===== config.mk =====
export PLATFORM = asap7
export DESIGN_NAME = shared_mem_arbiter
export DESIGN_NICKNAME = d
export VERILOG_FILES = /design/src/rtl/shared_mem_arbiter.sv
export SDC_FILE = /design/constraint.sdc
export NUM_CORES = 1
export LEC_CHECK = 0
export BUFFER_PORTS_ARGS = -buffer_cell BUFx2_ASAP7_75t_R
export CAP_MARGIN = 40
export CORE_MARGIN = 3
export CORE_UTILIZATION = 53
export CORNER = BC
export DETAILED_ROUTE_END_ITERATION = 10
export PLACE_DENSITY = 0.87
export SYNTH_ARGS = -nofsm -noshare
export SYNTH_HDL_FRONTEND = slang
export SYNTH_SLANG_ARGS = --single-unit

===== constraint.sdc =====
# times in ps, capacitances in fF
create_clock -name clock -period 450 [get_ports clock]
set_input_delay 90 -clock clock [delete_from_list [all_inputs] [get_ports clock]]
set_output_delay 90 -clock clock [all_outputs]
set_load 5 [all_outputs]

===== src/rtl/shared_mem_arbiter.sv =====
// Purpose : arbitrates N requester ports onto one single-ported synchronous memory.
// Latency : write grant 1 cycle after req seen in IDLE; read data/rvalid at 2+MEM_LAT.
// Backpr. : hold-until-grant; requests seen outside IDLE simply wait on their req line.
//
// Ports:
//   clock, reset         single clock, async active-high reset
//   req/we/addr/wdata    per-port request, held stable until gnt (addr/wdata packed by port)
//   cancel               drop the in-flight read owned by that port (pipeline flush)
//   gnt/rvalid           one-hot single-cycle pulses: access issued / rdata belongs to port
//   rdata, busy          registered read data shared by all ports; FSM not in IDLE
//   mem_*                memory side: address, write data, read/write strobes, read data
module shared_mem_arbiter #(
  parameter int N_PORTS  = 2,
  parameter int ADDR_W   = 32,
  parameter int DATA_W   = 32,
  parameter int MEM_LAT  = 1,
  parameter int ARB_MODE = 0
) (
  input  logic                       clock,
  input  logic                       reset,
  input  logic [N_PORTS-1:0]         req,
  input  logic [N_PORTS-1:0]         we,
  input  logic [N_PORTS*ADDR_W-1:0]  addr,
  input  logic [N_PORTS*DATA_W-1:0]  wdata,
  input  logic [N_PORTS-1:0]         cancel,
  output logic [N_PORTS-1:0]         gnt,
  output logic [N_PORTS-1:0]         rvalid,
  output logic [DATA_W-1:0]          rdata,
  output logic                       busy,
  output logic [ADDR_W-1:0]          mem_addr,
  output logic [DATA_W-1:0]          mem_wdata,
  output logic                       mem_rd,
  output logic                       mem_wr,
  input  logic [DATA_W-1:0]          mem_rdata
);

  localparam int IDX_W = (N_PORTS > 1) ? $clog2(N_PORTS) : 1;
  localparam int CNT_W = $clog2(MEM_LAT + 1);
  localparam logic [CNT_W-1:0] CNT_LAST = CNT_W'(MEM_LAT - 1);

  typedef enum logic [1:0] {
    S_IDLE  = 2'd0,
    S_ISSUE = 2'd1,
    S_WAIT  = 2'd2,
    S_RESP  = 2'd3
  } state_t;

  state_t             r_state;
  state_t             w_state_nxt;
  logic [IDX_W-1:0]   r_win;
  logic [IDX_W-1:0]   r_ptr;
  logic               r_we;
  logic               r_kill;
  logic [ADDR_W-1:0]  r_addr;
  logic [DATA_W-1:0]  r_wdata;
  logic [DATA_W-1:0]  r_rdata;
  logic [CNT_W-1:0]   r_cnt;

  logic [IDX_W-1:0]   w_sel;
  logic [IDX_W-1:0]   w_cand;
  logic [IDX_W-1:0]   w_ptr_nxt;
  logic               w_found;
  logic               w_cnt_done;
  logic [N_PORTS-1:0] w_onehot;
  int                 w_idx;

  logic [ADDR_W-1:0]  w_addr_arr  [N_PORTS];
  logic [DATA_W-1:0]  w_wdata_arr [N_PORTS];

  // Unpack the flat per-port buses so the winner can be selected by index.
  for (genvar g = 0; g < N_PORTS; g++) begin : g_unpack
    assign w_addr_arr[g]  = addr[g*ADDR_W +: ADDR_W];
    assign w_wdata_arr[g] = wdata[g*DATA_W +: DATA_W];
  end

  // Winner search: from index 0 in fixed mode, from r_ptr (wrapping) in round-robin.
  always_comb begin
    w_found = 1'b0;
    w_sel   = '0;
    w_idx   = 0;
    w_cand  = '0;
    for (int k = 0; k < N_PORTS; k++) begin
      w_idx = (ARB_MODE == 1) ? int'(r_ptr) + k : k;
      if (w_idx >= N_PORTS) begin
        w_idx = w_idx - N_PORTS;
      end
      w_cand = IDX_W'(w_idx);
      if (!w_found && req[w_cand]) begin
        w_found = 1'b1;
        w_sel   = w_cand;
      end
    end
  end

  always_comb begin
    w_ptr_nxt = '0;
    if (int'(w_sel) != N_PORTS - 1) begin
      w_ptr_nxt = w_sel + 1'b1;
    end
  end

  assign w_cnt_done = (r_cnt == CNT_LAST);

  always_ff @(posedge clock or posedge reset) begin
    if (reset) begin
      r_state <= S_IDLE;
    end else begin
      r_state <= w_state_nxt;
    end
  end

  always_comb begin
    w_state_nxt = r_state;
    case (r_state)
      S_IDLE:  if (w_found) w_state_nxt = S_ISSUE;
      S_ISSUE: w_state_nxt = r_we ? S_IDLE : S_WAIT;
      S_WAIT:  if (w_cnt_done) w_state_nxt = S_RESP;
      S_RESP:  w_state_nxt = S_IDLE;
      default: w_state_nxt = S_IDLE;
    endcase
  end

  always_ff @(posedge clock or posedge reset) begin
    if (reset) begin
      r_win   <= '0;
      r_ptr   <= '0;
      r_we    <= 1'b0;
      r_kill  <= 1'b0;
      r_addr  <= '0;
      r_wdata <= '0;
      r_rdata <= '0;
      r_cnt   <= '0;
    end else begin
      // The whole access is latched once so held req lines may change after gnt.
      if (r_state == S_IDLE && w_found) begin
        r_win   <= w_sel;
        r_we    <= we[w_sel];
        r_addr  <= w_addr_arr[w_sel];
        r_wdata <= w_wdata_arr[w_sel];
        if (ARB_MODE == 1) begin
          r_ptr <= w_ptr_nxt;
        end
      end

      if (r_state == S_ISSUE) begin
        r_cnt <= '0;
      end else if (r_state == S_WAIT && !w_cnt_done) begin
        r_cnt <= r_cnt + 1'b1;
      end

      // mem_rdata is valid exactly on the last WAIT cycle.
      if (r_state == S_WAIT && w_cnt_done) begin
        r_rdata <= mem_rdata;
      end

      // Sticky kill: only the owner of an in-flight read can cancel it; the
      // memory latency still runs out so the next access starts on schedule.
      if (w_state_nxt == S_IDLE) begin
        r_kill <= 1'b0;
      end else if ((r_state == S_ISSUE || r_state == S_WAIT) && !r_we && cancel[r_win]) begin
        r_kill <= 1'b1;
      end
    end
  end

  assign w_onehot  = {{(N_PORTS-1){1'b0}}, 1'b1} << r_win;
  assign gnt       = (r_state == S_ISSUE) ? w_onehot : '0;
  assign rvalid    = (r_state == S_RESP && !r_kill) ? w_onehot : '0;
  assign busy      = (r_state != S_IDLE);
  assign mem_rd    = (r_state == S_ISSUE) && !r_we;
  assign mem_wr    = (r_state == S_ISSUE) && r_we;
  assign mem_addr  = r_addr;
  assign mem_wdata = r_wdata;
  assign rdata     = r_rdata;

endmodule


Word-level counts from Yosys, hierarchy flattened
Index checks and enable logic that the tools add are counted.

cells by class
  add/sub/neg operators = 1
  magnitude comparators = 3
  eq/ne operators = 3
  shift-type cells = 1
  multiplexer cells = 23
  bitwise gates (word level) = 2
  reduce and logical (&&, ||, !) cells = 18

operators with widths
  kind                 number
  $mux 32              6
  $mux 1               11
  $mux 2               5
  $logic_and 1x1->1    9
  $pmux 2 s4           1
  $reduce_bool 2->1    3
  $eq 2x2->1 const B   2
  $logic_not 2->1      2
  $lt 1x2->1 const B   2
  $logic_not 1->1      3
  $eq 2x1->1 const B   1
  $ge 2x2->1 const B   1
  $not 1->2            1
  $shl 1x1->2 const A  1
  $add 1x1->1 const B  1
  $logic_or 1x1->1     1
  $not 1->1            1

storage, ports and cells
  bits in registers = 102
  input bits = 168
  output and inout bits = 103
  logic and storage cells = 59

Depth between registers and ports, before layout
Gate-level depths: netlist of the first run.

  depth after elaboration = 8
  mapped depth = 8

Worst setup path after synthesis of the first run
Ideal clock, no wire load.

  path kind = input to register
  start point = in req[1]
  end point = reg r_we
  library setup time = 14.7 ps
  data arrival time = 200.5 ps
  path slack = 234.8 ps
  stages = 8
  cells stage by stage = BUFx2 -> INVx1 -> AO21x1 -> BUFx3 -> BUFx6f -> BUFx12f -> NAND2x1 -> OA21x2

between the ends
  longest elaborated chain between the ends = 4
  elaborated cells on any way between the ends = 6
  those cells by class = mux (4); reduce/logical (2)

RTL lines
  what                                        line  RTL
  start, declared                             21    input logic [N_PORTS-1:0] req,
  $logic_and 1x1->1 *                         88    if (!w_found && req[w_cand]) begin
  $mux 1                                      88
  $mux 1 (not written as such) (2 in series)  137   r_we <= we[w_sel];
  end signal, assigned                        137
  end, declared                               52    logic r_we;

Every way passes the cells marked *; elsewhere a longest branch is shown, timed or not. The select of a mux whose other input is x is not followed.
A chain may end at the register's enable or synchronous reset.

Worst setup path in the final report of the first run
  start point = reg r_state[0]
  end point = out mem_rd

between the ends
  longest elaborated chain between the ends = 2

RTL lines
  what                    line  RTL
  start, declared         48    state_t r_state;
  start signal, assigned  108   r_state <= w_state_nxt;
  $eq 2x1->1              170   assign mem_rd = (r_state == S_ISSUE) && !r_we;
  $logic_and 1x1->1       170
  end, declared           32    output logic mem_rd,

No other way between the ends.

==> impl_metrics.yaml, run 1 <==
status:
  status: "finished clean"
floorplan:
  ioPinCount: 271
  core-area_sq_um: 145
  start_util: 0.549
  chipWidth_um: 18.3
  die-area_sq_um: 333
  die_y_um: 18.3
  fp-row-count: 44
logic_synthesis:
  synth_xor_area_frac: 0
  synth_comb_area_leader: "compound AO/OA/AOI/OAI gates"
  syn_area_sq_um: 79.6
  ys_seq_area_frac: 0.486
  syn_inst: 602
  synthAdderAreaFrac: 0
  yosys.area_share.simple: 0.198
  syn_area_per_cell_sq_um: 0.132
  ys_async_sr_fraction: 1.00
  synth_warnings: 1
  synth_cell_type_count: 21
  synth_ff_type: "DFFASRHQNx1"
  synth_compound_area_frac: 0.204
  synth-seq-cells: 102
timing:
  worst_slack_ps: 172
  finalSetupTns_ps: 0
  fin_crit_ps: 278
  rsz0062_at_grt: "no"
  fin_skew_ps: 2.92
  setup_viol: 0
  tightestPinTransition_ps: 185
  drv_slew: 0
  holdWs_ps: 37.2
  post-route-period-util: 0.618
  hold_violations: 0
  fmax_mhz: 3590
  relSlewSlack: 0.422
power:
  pwr-share-seq: 0.342
  p_sw_frac: 0.424
  pwr-share-comb: 0.548
  p_sw_uw: 928
  power_mw: 2.19
  p_leak_nw: 52.6
  vdd_ir_drop_max_v: 0.00527
  power.density_mw_per_mm2: 20700
  internal_power_mw: 1.26
  clkPwrFrac: 0.109
clocking:
  cts-root-buf: "BUFx4"
  clk_pin_slew_ps: 20
  cts_hold_buf: 0
  cts_max_level: 3
  postCtsSetupRepairBufs: 0
  cts-buffers-inserted: 9
  ctsResizeCount: 0
  worstSkewPairLatency_ps: 49
  cts_tree: "built"
  cts.path.max_buffers: 2
  cts_sinks: 102
route:
  num_vias: 6474
  wl_per_cell_um: 2.32
  m2Wirelength_um: 664
  first_pass_iters: 4
  viasPerCell: 6.23
  ant_nets: 0
  wl_m4_um: 466
  drt-initial-drc-count: 185
  m3_length_um: 965
  drc_errors: 0
  wl_um: 2410
cells_and_area:
  fin_cells: 1039
  nFillCells: 784
  final_cell_mix: "BUFx2 (270), INVx1 (106), DFFASRHQNx1 (102), TIEHIx1 (102)"
  final_layout_size_suffix_gt1_frac: 0.423
  final_core_util: 0.727
  area_growth_pct: 32.5
  final_common_cell: "BUFx2"
  layout.nets: 1114
  fin_area_sq_um: 105
  n_antenna_cell: 0
worst_setup_path:
  critPathLaunchType: "flip-flop"
  required_ps: 360
  cp.arrival_ps: 188
  cp_max_fo: 7
  cp-end-kind: "output pin"
  path_class: "reg -> out"
place:
  gp_congestion: 0.561
  dpl-instance-area_sq_um: 103
  pre_cts_ws_ps: 143
  hpwl_um: 1980
  port_buffers: 270
  place_inst: 1023
job:
  drv_cap: 0
global_routing:
  track_usage: 0.0850
  grt_pass1_vias: 6057
  overflow: 0
  grt_pass1_wl_um: 3530
  grt_start_max_net_pins: 68
min_path:
  min_path_type: "reg -> reg"
==> per-layer routing <==
layer  share of wire  global-route usage  up-vias
M1                 -                   -     2490
M2              0.28               0.144     3270
M3              0.40               0.139      534
M4              0.19              0.0756      180
M5              0.13              0.0697        0
M6                 0                   0        0
M7                 0                   0        -
==> power groups by stage <==
stage,registers (mW),logic (mW),clock network [mW]
global route,0.759,1.25,0.252
floorplan,0.743,0.954,0
finish,0.749,1.20,0.239
CTS,0.749,1.21,0.242
detailed placement,0.758,1.21,0
global placement,0.757,1.20,0
==> flip-flops by register name (all words and copies together), names as in the netlist <==
| register | flops |
|---|---|
| mem_wdata | 32 |
| rdata | 32 |
| r_we | 1 |
| r_cnt | 1 |
| r_state | 2 |
| r_kill | 1 |
| mem_addr | 32 |
| r_win | 1 |
==> layout make-up <==
type	count	area (sq um)	share of cell area
clock buffer	14	2.08	0.0198
tie	102	4.46	0.0423
timing repair buffer	277	20.7	0.196
tap	88	2.57	0.0243
inverter	107	4.69	0.0445
sequential	102	38.7	0.367
multi-input combinational	347	32.1	0.304
clock inverter	2	0.190	0.00180
==> worst max-delay path, cell delays in order (launching register included) <==
cell	delay, ps
DFFASRHQNx1	63
INVx1	27
AND3x1	25
BUFx2	22
==> synthesized netlist by cell type, types with 3 or more instances <==
master / count / area [sq um]
INVx1: 107 / 4.68
DFFASRHQNx1: 102 / 38.7
NAND2x1: 99 / 8.66
OA21x2: 98 / 10.0
AND3x1: 70 / 6.12
AO21x1: 67 / 5.86
BUFx2: 29 / 2.11
BUFx3: 9 / 0.787
BUFx12f: 3 / 0.787
OR2x2: 3 / 0.262
==> cells by family (layout without fill, tap and decap cells) <==
| group | count (synthesis) | after routing |
|---|---|---|
| flip-flops | 102 | 102 |
| AND/OR/NAND/NOR | 179 | 179 |
| other | 1 | 102 |
| buffers and inverters | 152 | 400 |
| AO/OA/AOI/OAI | 168 | 168 |
==> path summary, 6_finish.rpt <==
kind                            start       endpoint  slack [ps]  cells after the start
setup / recovery           r_state[0]         mem_rd         172                      3
hold / removal                  r_cnt          r_cnt          37                      1
setup reg to reg           r_state[1]   mem_addr[17]         187                      4
hold reg to reg                 r_cnt          r_cnt          37                      1
max in group asynchronous       reset  mem_wdata[17]         289                      3
min in group asynchronous       reset      rdata[19]          76                      2
Note: power is estimated with default switching activity, not from simulation.
==> run 2: changes to the inputs <==
- ABC_AREA: unset -> 1
- CORE_UTILIZATION: 53 -> 45
- PLACE_DENSITY: 0.87 -> 0.79
- clock period: 450 -> 250 ps (I/O delays scaled with it)
==> run 2 against run 1 <==
The run now ends with setup timing unresolved. Hold slack worse by 28 ps. Cell count increased by 2.0%. Sequential share of layout area down 1.5 points. Sequential cell count did not move. Setup slack got worse by 190 ps. Synthesized area grew 2.7%. Critical path depth up 3. Non-clock buffer count grew 10. Clock power up 43%. Largest cell class unchanged.
==> impl_metrics.yaml, run 2 <==
status:
  status: "finished with violations"
  violations: "setup timing"
worst_setup_path:
  regToRegEndpoint: "r_we"
  required_ps: 287
  critPathLaunchType: "flip-flop"
  cp-end-kind: "flip-flop"
  cp-startpoint: "r_state[1]"
  cp.arrival_ps: 306
  reg2reg_from: "r_state[1]"
  crit_path_cell_trace: "BUFx3 > NAND2x2 > NOR2x2 > BUFx6f > OAI21x1 > OAI21x1"
  cp_max_fo: 66
  r2r_slack_ps: -19
  reg2regPathDepth: 6
  path_common_cell: "OAI21x1"
  worstSetupEndpoint: "r_we"
  crit_slowest_cell: "DFFASRHQNx1"
  critical_path.max_stage_delay_ps: 54
  path_class: "reg -> reg"
route:
  drc_errors: 0
  ant_nets: 0
  num_vias: 6421
  viasPerCell: 6.06
  wl_per_cell_um: 2.37
  first_pass_iters: 4
  wl_um: 2520
  drt-initial-drc-count: 111
timing:
  tightestPinTransition_ps: 289
  fin_skew_ps: 3.62
  fin_crit_ps: 269
  drv_slew: 0
  rsz0062_at_grt: "no"
  worst_slack_ps: -19.0
  post-route-period-util: 1.08
  hold_violations: 0
  setup_viol: 23
  finalSetupTns_ps: -287
  relSlewSlack: 0.0975
  holdWs_ps: 9.09
  fmax_mhz: 3720
floorplan:
  chipWidth_um: 19.5
  fp-row-count: 49
  core-area_sq_um: 178
  die_y_um: 19.5
  die-area_sq_um: 380
  ioPinCount: 271
  start_util: 0.460
cells_and_area:
  n_antenna_cell: 0
  final_layout_size_suffix_gt1_frac: 0.358
  final_common_cell: "BUFx2"
  fin_cells: 1060
  nFillCells: 1022
  final_cell_mix: "BUFx2 (270), OAI21x1 (131), NAND2x1 (103)"
  fin_area_sq_um: 110
  layout.nets: 1125
  area_growth_pct: 34.4
global_routing:
  grt_pass1_wl_um: 3710
  grt_start_max_net_pins: 67
  grt_pass1_vias: 6155
  track_usage: 0.0792
  overflow: 0
clocking:
  ctsResizeCount: 0
  clk_pin_slew_ps: 24
  cts_tree: "built"
  cts_sinks: 102
  cts-buffers-inserted: 9
  worstSkewPairLatency_ps: 50
  cts.path.max_buffers: 2
  cts-root-buf: "BUFx4"
  cts_max_level: 3
place:
  gp_congestion: 0.555
  port_buffers: 270
  place_inst: 1042
  hpwl_um: 2080
  dpl-instance-area_sq_um: 108
  pre_cts_ws_ps: 44.9
logic_synthesis:
  synth_cell_type_count: 20
  synth_ff_type: "DFFASRHQNx1"
  ys_async_sr_fraction: 1.00
  synth_area_leaders: "DFFASRHQNx1 (47%), OAI21x1 (19%), NAND2x1 (11%), NOR2x1 (7.8%), INVx1 (5.6%)"
  synth_commonest_cells: "OAI21x1 (131), INVx1 (104), NAND2x1 (103)"
  ys_seq_area_frac: 0.473
  synth-seq-cells: 102
  synth_top_area_share: 0.473
  syn_area_sq_um: 81.8
  syn_area_per_cell_sq_um: 0.138
  yosysTopAreaCell: "DFFASRHQNx1"
  syn_inst: 594
  yosysMostFrequentCell: "OAI21x1"
  synth_warnings: 1
min_path:
  min_path_type: "in -> reg"
job:
  drv_cap: 0
power:
  p_leak_nw: 49.9
  power.density_mw_per_mm2: 36600
  vdd_ir_drop_max_v: 0.00906
[run 2: metrics by stage]
stage / utilization / power (mW)
3_3_place_gp: 0.606 / 3.66
5_1_grt: 0.618 / 4.15
4_1_cts: 0.617 / 4.01
2_1_floorplan: - / 3.09
3_5_place_dp: 0.606 / 3.67
6_report: 0.618 / 4.02
[run 2: how the worst min path moves through the flow]
stage	slack, ps	startpoint	endpoint	cells past startpoint
5_1_grt	6	mem_rdata[7]	rdata[7]	2
2_1_floorplan	40	r_kill	r_kill	1
3_5_place_dp	44	r_kill	r_kill	1
4_1_cts	8	addr[35]	mem_addr[3]	3
3_3_place_gp	42	r_kill	r_kill	1
6_report	9	wdata[34]	mem_wdata[2]	3
[run 2: timing repair]
item	in CTS	in global routing
hold buffers	0	0
endpoints found under the setup margin	4	2
hold endpoints to repair	0	0
setup buffers	1	1
[run 2: layout make-up]
type	count	area, sq um	area share
Tie cell	102	4.46	0.0406
Multi-Input combinational cell	350	35.5	0.323
Clock buffer	9	0.919	0.00836
Timing Repair Buffer	287	21.8	0.198
Sequential cell	102	38.7	0.352
Clock inverter	7	1.09	0.00995
Tap cell	98	2.86	0.0260
Inverter	105	4.64	0.0422
[run 2: cell families after synthesis]
kind of cell | share of synthesized area
AND/OR/NAND/NOR | 0.197
AO/OA/AOI/OAI | 0.232
buffers and inverters | 0.0955
flip-flops | 0.473
XOR/XNOR | 0.00196
other | 0.000535
[run 2: where the power goes]
group / internal, mW / switching [mW] / leakage (nW)
clock network: 0.109 / 0.233 / 1.22
logic: 0.916 / 1.55 / 36.7
registers: 1.08 / 0.142 / 12.0
[run 2: metal layers]
metal	vias up	track usage	wire [um]	part of all wire
M7	-	0	0	0
M6	0	0	0	0
M5	0	0.0570	295	0.12
M4	162	0.0802	555	0.22
M3	523	0.114	864	0.34
M2	3298	0.151	799	0.32
M1	2438	-	-	-
[run 2: worst max-delay path, delay by kind of cell (launching register included)]
family                 cells  cell delay, ps
buffers and inverters      2              50
DFF                        1              54
AOI/OAI and AO/OA          2              41
and+or+nand+nor            2              20
